$ cat config.mk
export PLATFORM = ihp-sg13g2
export DESIGN_NAME = comb_truth_table_scanner
export DESIGN_NICKNAME = d
export VERILOG_FILES = /design/src/rtl/comb_truth_table_scanner.sv
export SDC_FILE = /design/constraint.sdc
export NUM_CORES = 1
export LEC_CHECK = 0
export BUFFER_PORTS_ARGS = -buffer_cell sg13g2_buf_1
export CAP_MARGIN = 10
export CORE_MARGIN = 30
export CORE_UTILIZATION = 50
export CTS_CLUSTER_DIAMETER = 120
export DETAILED_ROUTE_END_ITERATION = 6
export PLACE_DENSITY = 0.88
export SLEW_MARGIN = 40
export SYNTH_ARGS = -nofsm -noshare
export SYNTH_HDL_FRONTEND = slang
export SYNTH_SLANG_ARGS = --single-unit
$ cat constraint.sdc
create_clock -name clk -period 1.1 [get_ports clk]
set_input_delay 0.055 -clock clk [delete_from_list [all_inputs] [get_ports clk]]
set_output_delay 0.055 -clock clk [all_outputs]
set_load 0.02 [all_outputs]
$ cat src/rtl/comb_truth_table_scanner.sv
// comb_truth_table_scanner
// Stimulus/response stage wrapped around an external 3-input combinational
// function. One scan walks {A,B,C} through 0..7 in ascending order, holds each
// vector for SETTLE_CYCLES clocks, captures Y on the last of those clocks into
// table_out, and then compares the finished table against a golden minterm
// mask. The scan ends with a one-cycle done pulse, a registered pass flag and a
// per-minterm mismatch map.
//
// Handshake: start is a level-sampled request. It is accepted on any rising
// edge where the FSM is in IDLE and start is high. While a scan is running
// (SETTLE or DONE), start is ignored. busy is high from the accepting edge
// until DONE is left. done is high for exactly one cycle, and table_out, pass
// and mismatch are valid in that cycle. Those three outputs then hold until the
// next accepted start (table_out clears at the start; pass and mismatch update
// at that scan's DONE).
//
// Y comes from the same clock domain and must be stable by the sampling edge.
// No synchronizer is added.

module comb_truth_table_scanner #(
    parameter int         SETTLE_CYCLES = 2,     // 1..15 clocks per vector
    parameter logic [7:0] EXPECTED      = 8'hB4  // bit i = golden Y for vector i
) (
    input  logic       clk,
    input  logic       rst,
    input  logic       start,
    output logic       A,
    output logic       B,
    output logic       C,
    input  logic       Y,
    output logic       busy,
    output logic       done,
    output logic       pass,
    output logic [7:0] table_out,
    output logic [7:0] mismatch
);

    // ------------------------------------------------------------------
    // State encoding. The state register is a plain named signal so that
    // checkers can bind to it directly.
    // ------------------------------------------------------------------
    typedef enum logic [1:0] {
        S_IDLE   = 2'd0,
        S_SETTLE = 2'd1,
        S_DONE   = 2'd2
    } state_t;

    // Settle counter value on which Y is captured for the current vector.
    localparam logic [3:0] CNT_LAST = 4'(SETTLE_CYCLES - 1);

    // Index of the last vector in the scan.
    localparam logic [2:0] IDX_LAST = 3'd7;

    // ------------------------------------------------------------------
    // Registered state and datapath
    // ------------------------------------------------------------------
    state_t     state;
    logic [2:0] idx;
    logic [3:0] cnt;
    logic [2:0] abc;
    logic       busy_q;
    logic       done_q;
    logic       pass_q;
    logic [7:0] table_q;
    logic [7:0] mismatch_q;

    // ------------------------------------------------------------------
    // Next-state values
    // ------------------------------------------------------------------
    state_t     state_d;
    logic [2:0] idx_d;
    logic [3:0] cnt_d;
    logic [2:0] abc_d;
    logic       busy_d;
    logic       done_d;
    logic       pass_d;
    logic [7:0] table_d;
    logic [7:0] mismatch_d;

    // The capture strobe and the table with the current sample merged in.
    // The merged table feeds the final compare, so pass and mismatch see
    // the bit for vector 7 in the same edge that captures it.
    logic       capture;
    logic [7:0] table_cap;

    // Capture strobe and the table as it will look after this edge's sample.
    always_comb begin
        capture        = (state == S_SETTLE) && (cnt == CNT_LAST);
        table_cap      = table_q;
        table_cap[idx] = Y;
    end

    // Next-state logic and the values for every registered output.
    always_comb begin
        // Default: hold everything. done is a pulse, so it defaults low.
        state_d    = state;
        idx_d      = idx;
        cnt_d      = cnt;
        abc_d      = abc;
        busy_d     = busy_q;
        done_d     = 1'b0;
        pass_d     = pass_q;
        table_d    = table_q;
        mismatch_d = mismatch_q;

        case (state)
            S_IDLE: begin
                abc_d  = 3'b000;
                busy_d = 1'b0;
                if (start) begin
                    // Accept the request. The previous table is cleared now.
                    // pass and mismatch keep the last result until this
                    // scan finishes.
                    idx_d   = 3'd0;
                    cnt_d   = 4'd0;
                    abc_d   = 3'b000;
                    table_d = 8'h00;
                    busy_d  = 1'b1;
                    state_d = S_SETTLE;
                end
            end

            S_SETTLE: begin
                busy_d = 1'b1;
                if (capture) begin
                    table_d = table_cap;
                    cnt_d   = 4'd0;
                    if (idx == IDX_LAST) begin
                        // Last vector captured. Hold {A,B,C} at 7 for the
                        // DONE cycle and register the verdict on the final
                        // table.
                        state_d    = S_DONE;
                        done_d     = 1'b1;
                        pass_d     = (table_cap == EXPECTED);
                        mismatch_d = table_cap ^ EXPECTED;
                    end else begin
                        idx_d = idx + 3'd1;
                        abc_d = idx + 3'd1;
                    end
                end else begin
                    cnt_d = cnt + 4'd1;
                end
            end

            S_DONE: begin
                // Single-cycle results window. Leaving it drops busy and
                // returns the stimulus to 000.
                busy_d  = 1'b0;
                abc_d   = 3'b000;
                state_d = S_IDLE;
            end

            default: begin
                // Unused encoding: recover to a clean idle.
                state_d = S_IDLE;
                idx_d   = 3'd0;
                cnt_d   = 4'd0;
                abc_d   = 3'b000;
                busy_d  = 1'b0;
            end
        endcase
    end

    // State register with asynchronous reset. Reset aborts a scan mid-flight
    // without a done pulse.
    always_ff @(posedge clk or posedge rst) begin
        if (rst) begin
            state <= S_IDLE;
        end else begin
            state <= state_d;
        end
    end

    // Datapath and output registers. Reset clears the previous result as well.
    always_ff @(posedge clk or posedge rst) begin
        if (rst) begin
            idx        <= 3'd0;
            cnt        <= 4'd0;
            abc        <= 3'b000;
            busy_q     <= 1'b0;
            done_q     <= 1'b0;
            pass_q     <= 1'b0;
            table_q    <= 8'h00;
            mismatch_q <= 8'h00;
        end else begin
            idx        <= idx_d;
            cnt        <= cnt_d;
            abc        <= abc_d;
            busy_q     <= busy_d;
            done_q     <= done_d;
            pass_q     <= pass_d;
            table_q    <= table_d;
            mismatch_q <= mismatch_d;
        end
    end

    // Every output comes straight from a register.
    assign A         = abc[2];
    assign B         = abc[1];
    assign C         = abc[0];
    assign busy      = busy_q;
    assign done      = done_q;
    assign pass      = pass_q;
    assign table_out = table_q;
    assign mismatch  = mismatch_q;

endmodule

After elaboration in Yosys (flattened, before gate mapping):

Index checks and enable logic that the tools add are counted.

* bitwise operators: 2
* reduce and logical (&&, ||, !) cells: 10
* shifts and indexed selects: 0
* add/subtract/negate cells: 2
* multipliers: 0
* $lt $le $gt $ge: 2
* eq/ne operators: 9
* div/mod/pow operators: 0
* multiplexer cells: 23

Operators by type and width (number)
* 8-bit two-way mux: 2
* 8-bit one-hot mux with 2 select lines: 1
* 3-bit two-way mux: 4
* 4-bit one-hot mux with 3 select lines: 1
* 3-bit one-hot mux with 3 select lines: 1
* 3-bit AND reduction: 3
* 8-bit bitwise mux: 1
* 8-bit equality test (second input constant): 1
* 4-bit two-way mux: 2
* 2-bit two-way mux: 3
* 2-bit != test (second input constant): 3
* 1-bit two-way mux: 5
* 4-bit by 1-bit adder with 4-bit output (second input constant): 1
* 4-bit by 1-bit equality test with 1-bit output (second input constant): 1
* 3-bit by 4-bit < comparator with 1-bit output (second input constant): 1
* 4-bit inverter: 1
* 2-bit one-hot mux with 2 select lines: 1
* 2-bit AND reduction: 2
* 4-bit AND reduction: 1
* 3-bit by 1-bit adder with 3-bit output (second input constant): 1
* 1-bit demux with 3-bit select: 1
* 3-bit equality test (second input constant): 1
* 3-bit by 1-bit >= comparator with 1-bit output (second input constant): 1
* 2-bit by 1-bit equality test with 1-bit output (second input constant): 1
* 7 further kinds: 8

* input bits: 4
* memories: 0
* word-level logic and storage cells: 57
* register bits after elaboration: 31
* RAM bits: 0
* latch bits: 0
* bits in read-only memories: 0
* output and inout port bits: 22

Logic depth before layout (Yosys ltp):

Gate-level depths: netlist (run 1).

* depth after elaboration: 7
* mapped depth: 6
* depth with buffers taken out: 5

Worst setup path before layout (run 1):

OpenSTA, ideal clock, no wires.

* path kind: reg2reg
* from: register cnt[0]
* to: register mismatch_q[5] (netlist: mismatch[5])
* required time: 981 ps
* data arrival time: 923 ps
* path buffers: 1
* library setup time: 119 ps
* cell stages (with the launch flop): 6
* clock period less this slack: 1042 ps
* slack: 58 ps
* cell sequence: dfrbpq_1 -> nand2b_1 -> nor4_2 -> nand2_2 -> buf_1 -> a21o_1

* cells in the longest elaborated chain, start to end: 3

Ends and longest elaborated chain
* from (decl): line 59 `logic [3:0] cnt;`
* from (signal assigned): line 187 `cnt <= cnt_d;`
* 4-bit by 1-bit equality test with 1-bit output: line 88 `capture = (state == S_SETTLE) && (cnt == CNT_LAST);`
* 1-bit logical AND: line 88
* 3-bit AND reduction (no source line)
* to (signal assigned): line 193 `mismatch_q <= mismatch_d;`
* to (decl): line 65 `logic [7:0] mismatch_q;`

Every way passes these cells.
A chain may end at the register's enable or synchronous reset.

Worst setup path in the final report (run 1):

* from: register cnt[1]
* to: register mismatch_q[6] (netlist: mismatch[6])

Same word-level chain as after synthesis.

==> metrics.md, run 1 <==
| Metric | Value |
|---|---|
| Worst Hold Slack | `57.5 ps` |
| Max rail drop VDD | `5960 µV` |
| Final Hold Vio Count | `0` |
| Clock buffer depth | `2` |
| Crit path max fanout | `5` |
| Metal2 Wirelength | `2.70 mm` |
| Vias in the first global route | `1228` |
| Fin crit share | `0.966` |
| Post-route setup TNS | `0 ps` |
| Num CTS Buffers | `9` |
| Top_reg_cell synth | `dfrbpq_1` |
| P&R area growth vs syn | `19.3%` |
| DRT iter0 DRCs | `40` |
| Critical path arrival | `1160 ps` |
| Detailed Routing Iterations Pass 1 | `4` |
| Fin crit period | `1060 ps` |
| Max_cap viols | `0` |
| Sequential fraction of the synthesis area | `0.562` |
| Compound-Gate Fraction of Synth Area | `0.155` |
| Routed length on Metal4 | `213 µm` |
| Routed via count | `1317` |
| Post-synthesis xor/xnor area fraction | `0.00537` |
| Sum of net half-perimeters after detailed placement | `3.95 mm` |
| Critical path class | `reg -> reg` |
| Vias/cell | `6.13` |
| Syn_nets | `163` |
| Post-synth top cells | `31 x dfrbpq_1, 21 x o21ai_1, 14 x nand2_1, 14 x nor2_1, 13 x inv_1` |
| GPL Wtd Cong | `0.530` |
| Multiplexer share of the synthesized area | `0.0403` |
| Clock skew | `5.62 ps` |
| #FFs+latches synth | `31` |
| PortBufs | `25` |
| Post-route ant nets | `0` |
| Antenna cells | `0` |
| H-tree levels | `3` |
| GRT overflow | `0` |
| Drt total wl | `5.25 mm` |
| Synthesis Warnings | `1` |
| Largest family of logic cells by synthesized area | `simple AND/OR/NAND/NOR gates` |
| Hold/Removal Path Class | `in -> reg` |
| # rows | `19` |
| Gr usage total | `0.0391` |
| Die Span Y | `134 µm` |
| Final nets | `220` |
| Power per Cell Area | `1370 nW/µm²` |
| Final Non-Filler Cells | `215` |
| Clk slew on worst S/H paths | `40 ps` |
| Clock insertion delay at the later pin of the skew report | `220 ps` |
| Simple-Gate Fraction of Synth Area | `0.193` |
| Cells after Synth | `159` |
| CP Launch Type | `flip-flop` |
| Antenna violations before repair | `0` |
| CTS tree | `built` |
| Tapcells inserted | `0` |
| First-pass GRT wire length | `7.75 mm` |
| Unrepaired setup endpoints after global routing | `yes` |
| Root buf cell | `buf_4` |
| Final Max Tran Viols | `0` |
| Core ar. | `5240 µm²` |
| Dpl cells | `203` |
| Lkg Pwr | `0.143 µW` |
| DR WL/cell | `24.4 µm` |
| Core Util, Final | `0.616` |
| Cell variety after synth | `24` |
| Avg Synthesized Cell Area | `17.0 µm²` |
| Final setup violation count | `0` |
| Most frequent cell after synthesis | `dfrbpq_1` |
| DRC viols | `0` |
| Clock Sinks | `31` |
| Req. time, crit path | `1200 ps` |
| Area share of the largest cell type after synthesis | `0.562` |
| Highest clock rate | `941 MHz` |
| Relative slew slack | `0.907` |
| Cell area after synthesis | `2700 µm²` |
| Kind of end point of the critical path | `flip-flop` |
| Max-fanout violation count | `0` |
| Dominant cells by area after synthesis | `dfrbpq_1 56%, o21ai_1 7.0%, mux2_1 4.0%, nand2_1 3.8%, nor2_1 3.8%` |
| IO Count | `26` |
| Status | `finished, final reports clean` |
| Largest net degree at the start of global routing | `9` |
| Area leader, netlist | `dfrbpq_1` |
| Die area | `17800 µm²` |
| Die X | `134 µm` |
| Routed wl Metal3 | `2.33 mm` |
| Initial Utilization | `0.516` |
| Pwr Total | `4410 µW` |
| Worst-Margin Slew | `234 ps` |
| R2r setup slk | `40 ps` |
| Share of cells above drive strength 1 | `0.112` |
final timing paths:
kind | from | endpoint | cells after the start
worst max-delay path | cnt[1] | mismatch[6] | 5
worst min-delay path | start | busy | 3
worst max register to register | cnt[1] | mismatch[6] | 5
worst min register to register | mismatch[1] | mismatch[1] | 2
max in group asynchronous | rst | abc[0] | 3
min in group asynchronous | rst | state[0] | 2
cells in the final DEF, fill, tap and decap left out, types with 6 or more instances in the layout:
cell type,count
nand2_1,13
o21ai_1,21
nor2_1,14
and2_1,6
a21oi_1,6
dfrbpq_1,28
mux2_1,6
buf_1,48
a22oi_1,8
buf_4,11
inv_1,14
metal layers:
metal	part of all wire	track usage
Metal5	0	0
Metal4	0.041	0
Metal3	0.44	0.0655
Metal2	0.51	0.0939
power breakdown:
part | switching, µW | total, µW | internal, µW
logic | 859 | 1440 | 584
clock network | 257 | 559 | 301
registers | 242 | 2410 | 2160
total | 1360 | 4410 | 3050
state kept, by name (all words and copies together), names as in the netlist:
signal / flops
abc: 3
busy: 1
cnt: 4
done: 1
idx: 3
mismatch: 8
pass: 1
state: 2
table_out: 8
layout make-up:
class | instances | area (µm²)
inverters | 13 | 70.8
clock inverters | 1 | 5.44
repair buffers | 53 | 405
clock buffers | 9 | 131
multi-input cells | 108 | 1090
flip-flops and latches | 31 | 1520
fillers | 279 | 2010
timing repair:
action,in CTS,in global routing
resized for setup,0,14
endpoints found under the setup margin,0,18
hold buffers,0,0
setup buffers,0,2
kinds of logic (layout without fill, tap and decap cells):
group / after synthesis / after routing
multiplexers: 6 / 6
AO/OA/AOI/OAI: 42 / 42
AND/OR/NAND/NOR: 59 / 59
buffers and inverters: 20 / 76
XOR/XNOR: 1 / 1
flip-flops: 31 / 31
critical path: stages (launching register included):
cell,delay [ps]
dfrbpq_1,170
nand2b_2,120
nor4_2,230
nand2_2,150
inv_1,100
mux2_1,170
through the flow:
step / setup slack, ps / instance area (µm²)
6_report: 36.9 / 3230
5_1_grt: -39.5 / 3230
4_1_cts: 20.1 / 3160
3_5_place_dp: 22.0 / 3020
3_3_place_gp: 78.6 / 3020
2_1_floorplan: 58.2 / 2700
Note: power is estimated with default switching activity, not from simulation.
==> inputs of run 2 (changes only) <==
--- a/config.mk
+++ b/config.mk
@@ -18 +18,2 @@
 export SYNTH_SLANG_ARGS = --single-unit
+export TNS_END_PERCENT = 50
==> constraint.sdc (replaced) <==
create_clock -name clk -period 1.1 [get_ports clk]
set_input_delay 0.22 -clock clk [delete_from_list [all_inputs] [get_ports clk]]
set_output_delay 0.22 -clock clk [all_outputs]
set_load 0.02 [all_outputs]
==> metrics.md, run 2 (same netlist as run 1, synthesis figures left out) <==
| Metric | Value |
|---|---|
| Dpl cells | `207 (+2.0%)` |
| Area of the multi-input gates | `1070 µm² (-2.0%)` |
| CP Buf/Inv Count | `1 (unchanged)` |
| Power per Cell Area | `1350 nW/µm² (-1.3%)` |
| Die X | `134 µm (unchanged)` |
| Clock skew | `4.95 ps (-0.665 ps)` |
| Req. time, crit path | `1200 ps (about the same)` |
| Fin crit period | `1070 ps (+2.37 ps)` |
| Vias in the first global route | `1296 (+5.5%)` |
| Share of power burned in the clock network | `0.127 (about the same)` |
| DR WL/cell | `23.5 µm (-3.9%)` |
| DRT iter0 DRCs | `60 (+50%)` |
| Crit-path slowest cell | `nor4_2` |
| P&R area growth vs syn | `20.1%` |
| Tapcells inserted | `0 (unchanged)` |
| Kind of end point of the critical path | `flip-flop` |
| Drt total wl | `5.18 mm (-1.3%)` |
| Share of cells above drive strength 1 | `0.0769 (-0.0347)` |
| Hold_buf cts | `0 (unchanged)` |
| Gr usage total | `0.0414 (+0.00221)` |
| CTS tree | `built` |
| Internal | `3030 µW (-0.71%)` |
| Commonest cells after routing, fill and taps aside | `54 x buf_1, 31 x dfrbpq_1, 21 x o21ai_1` |
| Lkg Pwr | `0.141 µW (-1.1%)` |
| CP Launch Type | `flip-flop` |
| NetSw | `1350 µW (-0.50%)` |
| DRC viols | `0 (unchanged)` |
| Crit path max fanout | `7 (+2)` |
| Max-fanout violation count | `0 (unchanged)` |
| Fin crit share | `0.969 (+0.00216)` |
| PortBufs | `25 (unchanged)` |
| Final nets | `226 (+2.7%)` |
| Post-route ant nets | `0 (unchanged)` |
| Final Max Tran Viols | `0 (unchanged)` |
| Relative slew slack | `0.915 (+0.00823)` |
| Hold/Removal Path Class | `in -> reg` |
| Clock buffer depth | `2 (unchanged)` |
| Antenna violations before repair | `0 (unchanged)` |
| Register area | `1520 µm² (-0.36%)` |
| Critical path class | `reg -> reg` |
| Initial Utilization | `0.516 (unchanged)` |
| Antenna cells | `0 (unchanged)` |
| Combinational share of power | `0.332 (+0.005)` |
| Status | `finished, final reports clean` |
| Clk slew on worst S/H paths | `40 ps (about the same)` |
| IO Count | `26 (unchanged)` |
| Final instance area | `3250 µm² (+0.62%)` |
| Max_cap viols | `0 (unchanged)` |
| Unrepaired setup endpoints after global routing | `yes` |
| Final Hold Vio Count | `0 (unchanged)` |
| First-pass GRT wire length | `8.02 mm (+3.4%)` |
| Core ar. | `5240 µm² (unchanged)` |
| Root buf cell | `buf_4` |
| CP cell instances | `nand2b_1 -> nor4_2 -> nand2_2 -> buf_2 -> mux2_1` |
| Fillers | `272 (-2.5%)` |
| H-tree levels | `3 (unchanged)` |
| Max incr delay on CP | `210 ps (-20 ps)` |
| GPL Wtd Cong | `0.530 (about the same)` |
| Worst Hold Slack | `207 ps (+149 ps)` |
| Sum of net half-perimeters after detailed placement | `4.13 mm (+4.6%)` |
| Highest clock rate | `939 MHz (-0.22%)` |
| Routed via count | `1340 (+1.7%)` |
| Worst slack, placed | `25.9 ps (+3.87 ps)` |
| Die Span Y | `134 µm (unchanged)` |
| Commonest non-fill, non-tap cell in the layout | `buf_1` |
| Clock insertion delay at the later pin of the skew report | `220 ps (about the same)` |
| Worst Setup Slack, final | `34.6 ps (-2.37 ps)` |
| Die area | `17800 µm² (unchanged)` |
| Largest net degree at the start of global routing | `9 (unchanged)` |
| Clock Sinks | `31 (unchanged)` |
| R2r setup slk | `30 ps (about the same)` |
| Num CTS Buffers | `9 (unchanged)` |
| Vias/cell | `6.06 (-1.0%)` |
| GRT overflow | `0 (unchanged)` |
| Dpl cell area | `3070 µm² (+1.6%)` |
| Detailed Routing Iterations Pass 1 | `4 (unchanged)` |
| Final Non-Filler Cells | `221 (+2.8%)` |
| Max rail drop VDD | `10400 µV (+75%)` |
| Sequential share of power | `0.542 (-0.004)` |
| Worst-Margin Slew | `213 ps (-20.6 ps)` |
| CP delay by family, top | `simple AND/OR/NAND/NOR gates` |
| Sw Ratio | `0.309 (+0.000463)` |
| Final setup violation count | `0 (unchanged)` |
| Critical path arrival | `1170 ps (about the same)` |
| # rows | `19 (unchanged)` |
run 2: cell count changes in the layout (fill, tap and decap cells not counted):
| cell | delta |
|---|---|
| dfrbpq_2 | -3 |
| buf_8 | +1 |
| buf_4 | -2 |
| nand2_1 | +1 |
| nor3_1 | +1 |
| nor3_2 | -1 |
| dfrbpq_1 | +3 |
| nand2b_2 | -2 |
| buf_1 | +6 |
| buf_2 | +1 |
| nand2_2 | -1 |
| nand2b_1 | +2 |
run 2: final timing paths:
path,endpoint,cells past startpoint,start
worst min-delay path,busy,3,start
min in group asynchronous,idx[2],2,rst
worst max register to register,mismatch[3],5,cnt[1]
worst min register to register,mismatch[4],2,mismatch[4]
worst max-delay path,mismatch[3],5,cnt[1]
max in group asynchronous,abc[2],3,rst
run 2: power groups by stage:
stage	Clock (µW)	Combinational (µW)	Sequential, µW
detailed placement	0	1430	2400
floorplan	0	774	2480
global route	616	1610	2420
finish	554	1450	2370
CTS	571	1430	2380
global placement	0	1380	2380
run 2: worst min-delay path, stage by stage:
cell	delay (ps)
buf_1	50
inv_1	40
a21oi_1	80
run 2: stage by stage:
| step | utilization | TNS (ps) | total power (µW) |
|---|---|---|---|
| floorplan | - | 0 | 3260 |
| global placement | 0.586 | 0 | 3760 |
| detailed placement | 0.586 | 0 | 3820 |
| CTS | 0.612 | 0 | 4380 |
| global route | 0.619 | -267 | 4650 |
| finish | 0.619 | 0 | 4380 |
run 2: timing repair:
item	in CTS	in global routing
gates resized for setup	0	3
setup buffers	0	4
setup endpoints to repair	0	22
run 2: final cells by class:
type | count | area share
Clock buffer | 9 | 0.0402
Inverter | 13 | 0.0218
Multi-Input combinational cell | 108 | 0.329
Clock inverter | 1 | 0.00168
Sequential cell | 31 | 0.468
Timing Repair Buffer | 59 | 0.139
run 2: routing by layer:
metal	routed length, µm	vias up	track usage
Metal5	0	-	0
Metal4	154	0	0
Metal3	2340	40	0.0677
Metal2	2690	598	0.101
Metal1	-	702	-
==> inputs of run 3 (changes only) <==
- CORE_UTILIZATION: 50 -> 55
- PLACE_DENSITY: 0.88 -> 0.91
- clock period: 1.1 -> 1.17 ns (I/O delays scaled with it)
==> metrics.md, run 3 (same netlist as run 1, synthesis figures left out) <==
| Metric | Value |
|---|---|
| Status | `finished, final reports clean` |
| Commonest cells after routing, fill and taps aside | `47 x buf_1, 29 x dfrbpq_1, 21 x o21ai_1` |
| Die Span Y | `130 µm (-2.6%)` |
| Core ar. | `4740 µm² (-9.6%)` |
| Post-route ant nets | `0 (unchanged)` |
| GPL Wtd Cong | `0.514 (-3.1%)` |
| Final instance area | `3180 µm² (-2.1%)` |
| Sw Ratio | `0.307 (-0.00110)` |
| Sequential share of power | `0.551 (+0.009)` |
| Highest clock rate | `908 MHz (-3.2%)` |
| Vias in the first global route | `1348 (+4.0%)` |
| Critical path arrival | `1200 ps (+30 ps)` |
| Die area | `16900 µm² (-5.1%)` |
| Num CTS Buffers | `9 (unchanged)` |
| Clock Sinks | `31 (unchanged)` |
| Initial Utilization | `0.571 (+0.0550)` |
| Final Hold Vio Count | `0 (unchanged)` |
| Tapcells inserted | `0 (unchanged)` |
| Final setup violation count | `0 (unchanged)` |
| DR WL/cell | `25.3 µm (+7.8%)` |
| Fin crit period | `1100 ps (+35.5 ps)` |
| RR Endpoint | `mismatch[5]` |
| CTS tree | `built` |
| Critical path class | `reg -> reg` |
| Clock buffer depth | `2 (unchanged)` |
| First-pass GRT wire length | `8.50 mm (+6.0%)` |
| GRT overflow | `0 (unchanged)` |
| Largest net degree at the start of global routing | `9 (unchanged)` |
| WHS Endpoint | `busy` |
| # rows | `18 (-1)` |
| R2r setup slk | `70 ps (+30 ps)` |
| Register area | `1520 µm² (+0.24%)` |
| NetSw | `1250 µW (-7.6%)` |
| Pwr Total | `4060 µW (-7.2%)` |
| Antenna violations before repair | `0 (unchanged)` |
| Fillers | `233 (-14%)` |
| Gr usage total | `0.0445 (+0.00315)` |
| Crit path max fanout | `6 (-1)` |
| Routed via count | `1337 (-0.22%)` |
| Worst-Margin Slew | `254 ps (+40.7 ps)` |
| Share of cells above drive strength 1 | `0.0896 (+0.0127)` |
| WHS Path Cells | `3 (unchanged)` |
| Detailed Routing Iterations Pass 1 | `4 (unchanged)` |
| Share of power burned in the clock network | `0.129 (+0.002)` |
| Combinational share of power | `0.320 (-0.012)` |
| Lkg Pwr | `0.114 µW (-19%)` |
| Dpl cell area | `2990 µm² (-2.7%)` |
| R2R Path Start | `state[1]` |
| Fin crit share | `0.941 (-0.0276)` |
| CP Launch Type | `flip-flop` |
| Die X | `130 µm (-2.6%)` |
| Clock insertion delay at the later pin of the skew report | `220 ps (about the same)` |
| Vias/cell | `6.31 (+4.0%)` |
| Max-fanout violation count | `0 (unchanged)` |
| Power per Cell Area | `1280 nW/µm² (-5.2%)` |
| Area of the multi-input gates | `1080 µm² (+1.0%)` |
| IO Count | `26 (unchanged)` |
| Max rail drop VDD | `13700 µV (+31%)` |
| Root buf cell | `buf_4` |
| Commonest non-fill, non-tap cell in the layout | `buf_1` |
| PortBufs | `25 (unchanged)` |
| Sum of net half-perimeters after detailed placement | `4.25 mm (+2.8%)` |
| Unrepaired setup endpoints after global routing | `yes` |
| R2R cell count | `6 (+1)` |
| Internal | `2810 µW (-7.1%)` |
| Kind of end point of the critical path | `flip-flop` |
| H-tree levels | `3 (unchanged)` |
| Relative slew slack | `0.899 (-0.0162)` |
| Final Max Tran Viols | `0 (unchanged)` |
| Max_cap viols | `0 (unchanged)` |
| P&R area growth vs syn | `17.5%` |
| Final nets | `217 (-4.0%)` |
| DRC viols | `0 (unchanged)` |
| Drt total wl | `5.36 mm (+3.4%)` |
| DRT iter0 DRCs | `87 (+45%)` |
| Req. time, crit path | `1270 ps (+70 ps)` |
| Hold/Removal Path Class | `in -> reg` |
| Hold Path Origin | `start` |
| Clk slew on worst S/H paths | `40 ps (about the same)` |
| Clock skew | `8.03 ps (+3.08 ps)` |
| Antenna cells | `0 (unchanged)` |
==> run 3: cell types whose count changed in the layout (fill, tap and decap cells not counted) <==
cell	before	now
a21oi_1	6	5
a21oi_2	1	2
buf_1	54	47
buf_2	4	3
buf_8	1	0
dfrbpq_1	31	29
dfrbpq_2	0	2
nand2b_1	4	3
nand2b_2	0	1
==> run 3: how the worst max path moves through the flow <==
| stage | slack, ps | cells after the start | startpoint | end |
|---|---|---|---|---|
| finish | 70 | 6 | state[1] | mismatch[5] |
| CTS | 30 | 5 | state[1] | table_out[3] |
| floorplan | 130 | 5 | cnt[0] | mismatch[5] |
| global placement | 110 | 6 | state[1] | table_out[6] |
| detailed placement | 40 | 5 | state[1] | table_out[3] |
| global route | -20 | 6 | state[1] | mismatch[5] |
==> run 3: power groups by stage <==
stage / logic, µW / clock network, µW / registers (µW)
after CTS: 1290 / 536 / 2230
after global routing: 1440 / 581 / 2280
after detailed placement: 1280 / 0 / 2250
final: 1300 / 523 / 2240
after floorplan: 728 / 0 / 2330
after global placement: 1240 / 0 / 2220
==> run 3: cell type report <==
type | instances | area share
clock buffer | 9 | 0.0411
timing repair buffer | 50 | 0.116
inverter | 13 | 0.0223
clock inverter | 1 | 0.00171
multi-input combinational | 108 | 0.340
sequential | 31 | 0.479
==> run 3: routing by layer <==
| layer | vias up | global-route usage | part of all wire | wire length [µm] |
|---|---|---|---|---|
| Metal1 | 685 | - | - | - |
| Metal2 | 600 | 0.114 | 0.52 | 2800 |
| Metal3 | 52 | 0.0669 | 0.42 | 2250 |
| Metal4 | 0 | 0.00291 | 0.057 | 304 |
| Metal5 | - | 0 | 0 | 0 |
==> run 3: timing repair <==
action	CTS	global route
setup endpoints to repair	0	20
resized for setup	0	6
setup buffers	0	4
hold buffers	0	0
==> run 3: metrics by stage <==
step	utilization	TNS (ps)	cells	hold slack [ps]	setup slack, ps
after floorplan	-	0	159	258	128
after global placement	0.631	0	198	272	105
after detailed placement	0.631	0	198	278	43.4
after CTS	0.660	0	208	211	28.9
after global routing	0.671	-30.1	212	217	-19.3
final	0.671	0	212	222	69.1
==> run 3: worst max-delay path, cell delays in order (launching register included) <==
cell and delay [ps]:
dfrbpq_1 200, nand2b_1 140, nor4_2 190, nand2_2 140
buf_1 100, nor3_1 120, a21o_1 90
